--- config.mk ---
export PLATFORM = asap7
export DESIGN_NAME = affinex_point_fifo_flat
export DESIGN_NICKNAME = d
export VERILOG_FILES = /design/src/rtl/affinex_point_fifo_if.sv /design/src/rtl/affinex_point_fifo.sv /design/src/flat_wrapper.sv
export SDC_FILE = /design/constraint.sdc
export NUM_CORES = 1
export LEC_CHECK = 0
export BUFFER_PORTS_ARGS = -buffer_cell BUFx2_ASAP7_75t_R
export CAP_MARGIN = 20
export CORE_MARGIN = 0.75
export CORE_UTILIZATION = 35
export CORNER = TC
export DETAILED_ROUTE_END_ITERATION = 8
export GPL_TIMING_DRIVEN = 0
export MAX_ROUTING_LAYER = M5
export PLACE_DENSITY_LB_ADDON = 0.15
export SLEW_MARGIN = 25
export SYNTH_ARGS = -nofsm -noshare
export SYNTH_HDL_FRONTEND = slang
export SYNTH_SLANG_ARGS = --single-unit
--- constraint.sdc ---
# times in ps, capacitances in fF
create_clock -name clk -period 349 [get_ports clk]
set_clock_uncertainty 15 [all_clocks]
set_input_delay 52.35 -clock clk [delete_from_list [all_inputs] [get_ports clk]]
set_output_delay 52.35 -clock clk [all_outputs]
set_load 3 [all_outputs]
--- src/rtl/affinex_point_fifo_if.sv ---
// rtl/affinex_point_fifo_if.sv - bus-write, engine-pop and status bundle for the affine point FIFO
interface affinex_point_fifo_if #(
    parameter int WIDTH = 16,
    parameter int DEPTH = 4
);
    localparam int CW = $clog2(DEPTH) + 1;

    logic             wr_x;
    logic             wr_y;
    logic [WIDTH-1:0] wr_data;
    logic             flush;
    logic             clr_err;
    logic             pt_valid;
    logic             pt_ready;
    logic [WIDTH-1:0] pt_x;
    logic [WIDTH-1:0] pt_y;
    logic [CW-1:0]    count;
    logic             full;
    logic             empty;
    logic             x_pending;
    logic             overflow;
    logic             pair_err;
    logic             irq;

    modport master (
        output wr_x, wr_y, wr_data, flush, clr_err, pt_ready,
        input  pt_valid, pt_x, pt_y, count, full, empty, x_pending, overflow, pair_err, irq
    );

    modport slave (
        input  wr_x, wr_y, wr_data, flush, clr_err, pt_ready,
        output pt_valid, pt_x, pt_y, count, full, empty, x_pending, overflow, pair_err, irq
    );
endinterface

--- src/rtl/affinex_point_fifo.sv ---
// rtl/affinex_point_fifo.sv - paired X/Y point queue feeding the affine engine (optional AFFINEX_FIFO_IRQ_EN)
module affinex_point_fifo #(
    parameter int WIDTH     = 16,
    parameter int DEPTH     = 4,
    parameter int IRQ_LEVEL = 2
) (
    input  logic                clk,
    input  logic                rst_n,
    affinex_point_fifo_if.slave fifo
);
    localparam int PW = $clog2(DEPTH);
    localparam int CW = PW + 1;

    if (DEPTH < 2 || (DEPTH & (DEPTH - 1)) != 0 || IRQ_LEVEL > DEPTH) begin : g_bad_cfg
        $error("affinex_point_fifo: bad DEPTH/IRQ_LEVEL");
    end

    logic [WIDTH-1:0] mem_x_q [DEPTH];
    logic [WIDTH-1:0] mem_y_q [DEPTH];
    logic [PW-1:0]    wr_ptr_q, wr_ptr_d;
    logic [PW-1:0]    rd_ptr_q, rd_ptr_d;
    logic [CW-1:0]    count_q, count_d;
    logic [WIDTH-1:0] x_hold_q, x_hold_d;
    logic             x_pending_q, x_pending_d;
    logic             overflow_q, overflow_d;
    logic             pair_err_q, pair_err_d;

    logic full, empty, pop, y_ok, push, wr_en, ovf_set, pair_set;

    always_comb begin
        full     = (count_q == CW'(DEPTH));
        empty    = (count_q == '0);
        pop      = !empty && fifo.pt_ready;
        // wr_y is judged against the X held before this edge, even if wr_x fires too
        y_ok     = fifo.wr_y && x_pending_q;
        push     = y_ok && (!full || pop);
        ovf_set  = y_ok && full && !pop;
        pair_set = fifo.wr_y && !x_pending_q;
    end

    always_comb begin
        wr_ptr_d    = wr_ptr_q;
        rd_ptr_d    = rd_ptr_q;
        count_d     = count_q;
        wr_en       = 1'b0;
        x_hold_d    = x_hold_q;
        x_pending_d = x_pending_q;

        if (fifo.wr_x) begin
            x_hold_d = fifo.wr_data;
        end

        if (fifo.flush) begin
            wr_ptr_d    = '0;
            rd_ptr_d    = '0;
            count_d     = '0;
            x_pending_d = 1'b0;
        end else begin
            wr_en = push;
            if (push) begin
                wr_ptr_d = wr_ptr_q + 1'b1;
            end
            if (pop) begin
                rd_ptr_d = rd_ptr_q + 1'b1;
            end
            count_d = count_q + CW'(push) - CW'(pop);
            if (fifo.wr_x) begin
                x_pending_d = 1'b1;
            end else if (push) begin
                x_pending_d = 1'b0;
            end
        end

        // a fresh error in the clearing cycle must survive the clear
        overflow_d = ovf_set || (overflow_q && !fifo.clr_err);
        pair_err_d = pair_set || (pair_err_q && !fifo.clr_err);
    end

    always_ff @(posedge clk or negedge rst_n) begin
        if (!rst_n) begin
            wr_ptr_q    <= '0;
            rd_ptr_q    <= '0;
            count_q     <= '0;
            x_hold_q    <= '0;
            x_pending_q <= 1'b0;
            overflow_q  <= 1'b0;
            pair_err_q  <= 1'b0;
        end else begin
            wr_ptr_q    <= wr_ptr_d;
            rd_ptr_q    <= rd_ptr_d;
            count_q     <= count_d;
            x_hold_q    <= x_hold_d;
            x_pending_q <= x_pending_d;
            overflow_q  <= overflow_d;
            pair_err_q  <= pair_err_d;
        end
    end

    always_ff @(posedge clk or negedge rst_n) begin
        if (!rst_n) begin
            for (int i = 0; i < DEPTH; i++) begin
                mem_x_q[i] <= '0;
                mem_y_q[i] <= '0;
            end
        end else if (wr_en) begin
            mem_x_q[wr_ptr_q] <= x_hold_q;
            mem_y_q[wr_ptr_q] <= fifo.wr_data;
        end
    end

`ifdef AFFINEX_FIFO_IRQ_EN
    logic irq_q, irq_d;

    always_comb begin
        irq_d = (count_d >= CW'(IRQ_LEVEL)) || overflow_d;
    end

    always_ff @(posedge clk or negedge rst_n) begin
        if (!rst_n) begin
            irq_q <= 1'b0;
        end else begin
            irq_q <= irq_d;
        end
    end

    assign fifo.irq = irq_q;
`else
    assign fifo.irq = 1'b0;
`endif

    assign fifo.pt_valid  = !empty;
    assign fifo.pt_x      = mem_x_q[rd_ptr_q];
    assign fifo.pt_y      = mem_y_q[rd_ptr_q];
    assign fifo.count     = count_q;
    assign fifo.full      = full;
    assign fifo.empty     = empty;
    assign fifo.x_pending = x_pending_q;
    assign fifo.overflow  = overflow_q;
    assign fifo.pair_err  = pair_err_q;
endmodule

--- src/flat_wrapper.sv ---
// flat-port wrapper written by rule: the top's interface ports become plain ports
module affinex_point_fifo_flat 
#(
    parameter int WIDTH     = 16,
    parameter int DEPTH     = 4,
    parameter int IRQ_LEVEL = 2
)
  (clk, rst_n, fifo_wr_x, fifo_wr_y, fifo_wr_data, fifo_flush, fifo_clr_err, fifo_pt_ready, fifo_pt_valid, fifo_pt_x, fifo_pt_y, fifo_count, fifo_full, fifo_empty, fifo_x_pending, fifo_overflow, fifo_pair_err, fifo_irq);
  affinex_point_fifo_if #(.WIDTH(WIDTH), .DEPTH(DEPTH)) fifo_i ();
  input  logic clk;
  input  logic rst_n;
  input wire logic [$bits(fifo_i.wr_x)-1:0] fifo_wr_x;
  input wire logic [$bits(fifo_i.wr_y)-1:0] fifo_wr_y;
  input wire logic [$bits(fifo_i.wr_data)-1:0] fifo_wr_data;
  input wire logic [$bits(fifo_i.flush)-1:0] fifo_flush;
  input wire logic [$bits(fifo_i.clr_err)-1:0] fifo_clr_err;
  input wire logic [$bits(fifo_i.pt_ready)-1:0] fifo_pt_ready;
  output wire logic [$bits(fifo_i.pt_valid)-1:0] fifo_pt_valid;
  output wire logic [$bits(fifo_i.pt_x)-1:0] fifo_pt_x;
  output wire logic [$bits(fifo_i.pt_y)-1:0] fifo_pt_y;
  output wire logic [$bits(fifo_i.count)-1:0] fifo_count;
  output wire logic [$bits(fifo_i.full)-1:0] fifo_full;
  output wire logic [$bits(fifo_i.empty)-1:0] fifo_empty;
  output wire logic [$bits(fifo_i.x_pending)-1:0] fifo_x_pending;
  output wire logic [$bits(fifo_i.overflow)-1:0] fifo_overflow;
  output wire logic [$bits(fifo_i.pair_err)-1:0] fifo_pair_err;
  output wire logic [$bits(fifo_i.irq)-1:0] fifo_irq;
  assign fifo_i.wr_x = fifo_wr_x;
  assign fifo_i.wr_y = fifo_wr_y;
  assign fifo_i.wr_data = fifo_wr_data;
  assign fifo_i.flush = fifo_flush;
  assign fifo_i.clr_err = fifo_clr_err;
  assign fifo_i.pt_ready = fifo_pt_ready;
  assign fifo_pt_valid = fifo_i.pt_valid;
  assign fifo_pt_x = fifo_i.pt_x;
  assign fifo_pt_y = fifo_i.pt_y;
  assign fifo_count = fifo_i.count;
  assign fifo_full = fifo_i.full;
  assign fifo_empty = fifo_i.empty;
  assign fifo_x_pending = fifo_i.x_pending;
  assign fifo_overflow = fifo_i.overflow;
  assign fifo_pair_err = fifo_i.pair_err;
  assign fifo_irq = fifo_i.irq;
  affinex_point_fifo #(.WIDTH(WIDTH), .DEPTH(DEPTH), .IRQ_LEVEL(IRQ_LEVEL)) u_core (.clk(clk), .rst_n(rst_n), .fifo(fifo_i));
endmodule
* Yosys cells after proc, flatten, opt, wreduce, memory -nomap -nowiden
Cells that the tools add are included.
W data, S select, Z words.
** Cells by class
- $add $sub $neg :: 4
- Magnitude comparators :: 3
- Equal/unequal tests :: 1
- Muxes and demuxes :: 19
- Bitwise logic cells :: 2
- Reduce and logical (&&, ||, !) cells :: 21
** Operators with widths (count)
- $bwmux W64 :: 2
- $mux W16 :: 5
- $bmux W16 S2 :: 2
- $demux W16 S2 :: 1
- $logic_and A1 B1 Y1 :: 9
- $mux W2 :: 4
- $ge A3 B3 Y1 const B :: 2
- $not A2 Y3 :: 2
- $logic_not A1 Y1 :: 5
- $add A2 B1 Y2 const B :: 2
- $mux W1 :: 4
- $reduce_bool A2 Y1 :: 2
- $add A3 B1 Y3 :: 1
- $eq A3 B3 Y1 const B :: 1
- $logic_not A3 Y1 :: 1
- $logic_or A1 B1 Y1 :: 3
- $lt A3 B1 Y1 const B :: 1
- $mux W3 :: 1
- $reduce_bool A3 Y1 :: 1
- $sub A3 B1 Y3 :: 1
** Word-level totals
- Register bits after elaboration :: 154
- Output and inout bits :: 42
- Logic and storage cells :: 65

* Longest topological paths before layout
- Depth after elaboration :: 8
- Depth in mapped cells :: 8
- Gate-level depth less buffers :: 8

* Least setup slack after synthesis
Ideal clock, no wire load.
- Path kind :: flip-flop to flip-flop
- Start point :: reg u_core.count_q[0] (netlist: u_core.fifo.count[0])
- End point :: reg u_core.count_q[2] (netlist: u_core.fifo.count[2])
- Library setup time :: 18.8 ps
- Data arrival time :: 315.6 ps
- Data required time :: 315.2 ps
- Path slack :: -0.4 ps
- Stages on the path, launching flop included :: 9
- Path buffers :: 1
- Period minus slack after synthesis :: 349.4 ps
- Cell sequence :: DFFASRHQNx1 > AND2x4 > AOI211x1 > BUFx6f > NAND2x2 > FAx1 > XNOR2x2 > XNOR2x2 > AND2x2
** Between the ends
- Word-level cells in the longest chain between the ends :: 8
- Elaborated cells between the ends (all ways) :: 10
- Those cells by class :: 2 x add/sub; 1 x eq/ne; 1 x mux; 6 x reduce/logical
** RTL lines
- start, declared :: RTL line affinex_point_fifo.sv:22 : logic [CW-1:0] count_q, count_d;
- start signal, assigned :: RTL line affinex_point_fifo.sv:91 : count_q <= count_d;
- $logic_not A3 Y1 :: RTL line affinex_point_fifo.sv:32 : empty = (count_q == '0);
- $logic_not A1 Y1 :: RTL line affinex_point_fifo.sv:33 : pop = !empty && fifo.pt_ready;
- $logic_and A1 B1 Y1 :: RTL line affinex_point_fifo.sv:33
- $logic_or A1 B1 Y1 :: RTL line affinex_point_fifo.sv:36 : push = y_ok && (!full || pop);
- $logic_and A1 B1 Y1 :: RTL line affinex_point_fifo.sv:36
- $add A3 B1 Y3 :: RTL line affinex_point_fifo.sv:66 : count_d = count_q + CW'(push) - CW'(pop);
- $sub A3 B1 Y3 * :: RTL line affinex_point_fifo.sv:66
- $mux W3 * :: RTL line affinex_point_fifo.sv:53 : if (fifo.flush) begin
- net u_core.count_d[2] :: RTL line affinex_point_fifo.sv:22
Mark *: on every way through the listed nets, which the timed path passes. The rest lies on a longest branch.
A chain may end at the register's enable or synchronous reset.

* Final worst setup path
- Start point :: reg u_core.rd_ptr_q[0]
- End point :: out fifo_pt_y[12]
** Between the ends
- Word-level cells in the longest chain between the ends :: 4
** RTL lines
- start, declared :: RTL line affinex_point_fifo.sv:21 : logic [PW-1:0] rd_ptr_q, rd_ptr_d;
- start signal, assigned :: RTL line affinex_point_fifo.sv:90 : rd_ptr_q <= rd_ptr_d;
- $not A2 Y3 (implied by the code) :: RTL line affinex_point_fifo.sv:133 : assign fifo.pt_y = mem_y_q[rd_ptr_q];
- $bmux W16 S2 :: RTL line affinex_point_fifo.sv:133
- $mux W16 (implied by the code) (2 in series) :: RTL line affinex_point_fifo.sv:133
- end, declared :: RTL line flat_wrapper.sv:20 : output wire logic [$bits(fifo_i.pt_y)-1:0] fifo_pt_y;
No other way between the ends. The select of a mux whose other input is x is not followed.

==> results.txt <==
In this run the horizontal extent of the chip is ~20 µm. The number of standard cells in the final layout excluding fillers is ~1.2k. Before antenna repair, the detailed router went through 3 iterations. The number of global-route vias before repair came out at slightly below 8k. For this design the ratio of total power to cell area is approximately 13000 mW/mm². The half-perimeter wire length after placement is about 2100 µm. The prevailing post-synth register cell is DFFASRHQNx1. The storage element area came out at about 58 µm². Compared with the post-synthesis result, the final layout area differs by 23.56%. The total of flip-flops plus latches after synthesis is 154. The number of vias in the routed layout is around 8.6k. Cells with a size suffix above 1 make up about 34% of the layout.

Counting the buffers created by CTS gives 17. The biggest fanout along the worst timing path came out at 6. The total routing resource utilization after global routing is between 10% and 20%.

The final reports fail on negative setup slack. Hold is met by 4.583 ps. The CTS H-tree depth is 4.

The final setup violation count came out at 32. After Yosys synthesis, XOR and XNOR cells account for 0.6905% of the synthesized area. The main combinational cell family by area after synthesis is compound AO/OA/AOI/OAI gates. The maximum clock insertion buffer count is 2. The last weighted congestion value of the routability-driven placer is between 0.5 and 0.6. The final layout contains routed wiring with a total length of ~3000 µm.

The ratio of final minimum period to clock period is 108.5%. The library cell with the largest summed area after synthesis is DFFASRHQNx1. The routed wire length per instance came out at ~2.5 µm. The class of the most critical hold timing path is input pin to flop. Sequential elements use about half of the synthesized area.

The maximum clock frequency came out at about 2600 MHz. The slack of the critical path came out at -29.76 ps. The number of failing hold endpoints at the final stage is 0. The worst-case vdd ir drop is 3.999 mV.

For this design, the sink count on the clock tree is about 150. The worst hold path was traced through 4 stages. The total area inside the core boundary comes to between 300 and 400 µm². The proportion of synthesized flip-flops having asynchronous set or reset is 100.0%.

The final critical-path required period is about 380 ps. The proportion of netlist area held by the largest area contributor came out at between 50% and 60%. The summed negative setup slack over all endpoints is -780.9 ps. By area the synthesized netlist is led by DFFASRHQNx1 (50%), AOI21x1 (6.5%), AO21x1 (6.2%), OA21x2 (5.9%), AND3x1 (5.0%). In this run the core area contains 67 standard-cell rows.

The detail-routed via count per cell came out at 6.962. The clock-pin slew on the worst setup and hold paths is 17 ps. The total of buffers placed on input and output ports is 62. The kind of end point of the critical path is a primary output. The reported leakage power is approximately 110 nW. Wire segments on M4 add up to 205 µm in the final route.

The total of max-cap violations came out at 0. The detailed-routed wire length on M3 is 1491 µm. The starting density of the core came out at about a third. STA classifies the critical path startpoint as a flop. The remaining global-route overflow is 0.

The die covers approximately 400 µm². The flow ran to the end, but the final reports show violations. The wire length of the first global-routing pass came out at 4540 µm.

The unique cell type count in the Yosys netlist came out at 32. The routed length on M2 came out at ~1300 µm. Synthesis produced a netlist whose cell count is 800. The cell area that synthesis handed to floorplanning was between 100 and 150 µm². The count of inserted antenna diode cells is 0. The average instance area after synthesis came out at between 0.1 and 0.15 µm². The number of fill cells came out at roughly 1.8k.

The area of combinational cells with multiple inputs is approximately 48 µm². In this run, the number of DRC markers left after iteration 0 of detailed routing was slightly below 200. The largest net degree at the start of global routing is 56.

The count of final max-slew check failures is 0. The worst-case reg-to-reg path depth is 8. The setup path with the least slack is of type flop to primary output. The total number of yosys warnings is 1.

The headroom to the max-slew limit is between 40% and 50%. The most common cell in the synthesized netlist is DFFASRHQNx1. For this run, design rule violations remaining after detail routing come to 0. The clock insertion delay at the later pin of the skew report is 86 ps.

The compound-gate portion of the synthesized area came out at about 25%. The root buffer cell is BUFx4. Setup repair after global routing could not meet its margin everywhere. The adder and majority cell fraction of the synthesized area came out at less than 1%. TritonCTS built the clock tree. The final layout contains about 1.1k nets. The number of routed nets with antenna violations is 0. After synthesis, the most frequently instantiated cells are DFFASRHQNx1 (154), INVx1 (92), AO21x1 (82). The post-synthesis simple-gate area fraction is about 15%. The number of top-level pins is 65. The y dimension of the die is between 15 and 20 µm. The total placed cells including tap cells is about 1.2k. The data arrival time of the critical path is 311 ps. The required arrival time at the worst endpoint came out at 282 ps. The slew of the pin with the lowest slew margin came out at approximately 180 ps.
==> cell families after synthesis <==
family                     Yosys count
DFF                                154
buffers and inverters              156
xor gates and xnor gates             5
and+or+nand+nor                    200
other                                2
adders and majority gates            1
AOI/OAI and AO/OA                  282
==> state kept, by name (all words and copies together) (netlist names) <==
name	cells
u_core.rd_ptr_q	2
u_core.mem_x_q	64
u_core.mem_y_q	64
u_core.fifo.overflow	1
u_core.fifo.x_pending	1
u_core.x_hold_q	16
u_core.wr_ptr_q	2
u_core.fifo.count	3
u_core.fifo.pair_err	1
==> power by group <==
part | switching (mW) | internal (mW) | leakage, nW
Sequential | 0.0788 | 0.586 | 27.5
Clock | 0.210 | 0.271 | 7.36
Combinational | 0.388 | 0.370 | 77.3
==> timing repair <==
action,4_1_cts,5_1_grt
resized for setup,66,7
endpoints found under the setup margin,33,32
pin swaps,2,2
hold buffers,42,7
cloned,2,0
endpoints found under the hold margin,112,7
setup buffers,4,0
==> cell usage in the layout (no fill, tap or decap), drive strengths merged, types with 5 or more instances in the layout <==
cell type  instances
OA211             32
NOR2              35
OR3               34
NAND2             36
XNOR2              5
AND2               8
OA21              67
INV              101
BUF              206
DFFASRHQN        154
AOI21             65
OR2               18
AO21              99
TIEHI            154
OAI21             16
AND3              67
==> cell type report <==
type / instances / share of cell area (%)
Buffer: 63 / 4.755
Clock buffer: 24 / 3.119
Clock inverter: 8 / 0.4775
Inverter: 93 / 2.875
Multi-Input combinational cell: 488 / 33.74
Sequential cell: 154 / 40.68
Tap cell: 134 / 2.723
Tie cell: 155 / 4.725
Timing Repair Buffer: 119 / 6.899
==> metal layers <==
metal	track usage, %	share of wire, %
M2	24.58	43
M3	19.37	49
M4	2.076	6.7
M5	1.722	1.6
M6	-	0
M7	-	0
==> through the flow <==
| step | power (mW) | util (%) | cell area, µm² | setup slack (ps) |
|---|---|---|---|---|
| after floorplan | 1.182 | - | 122.8 | -0.3946 |
| after detailed placement | 1.364 | 40.16 | 132.2 | -27.97 |
| after global placement | 1.361 | 39.87 | 131.2 | -24.51 |
| final | 1.903 | 43.59 | 143.5 | -29.76 |
| after global routing | 1.968 | 43.59 | 143.5 | -38.18 |
| after CTS | 1.907 | 43.36 | 142.7 | -29.39 |
==> path summary, 6_finish.rpt <==
check / slack (ps) / from / to
worst max-delay path: -30 / u_core.rd_ptr_q[0] / fifo_pt_y[12]
worst min-delay path: 5 / fifo_pt_ready / u_core.rd_ptr_q[0]
worst max register to register: 23 / u_core.fifo.count[0] / u_core.fifo.count[2]
worst min register to register: 41 / u_core.mem_x_q[35] / u_core.mem_x_q[35]
max in group asynchronous: 207 / rst_n / u_core.mem_y_q[51]
min in group asynchronous: 13 / rst_n / u_core.mem_y_q[14]
==> worst max-delay path: stages (launching register included) <==
cell         delay, ps
DFFASRHQNx1         60
BUFx6f              26
BUFx12f             22
BUFx12f             20
NAND2x1              8
OA211x2             34
AO21x1              27
BUFx3               23
(Power assumes the default switching activity.)
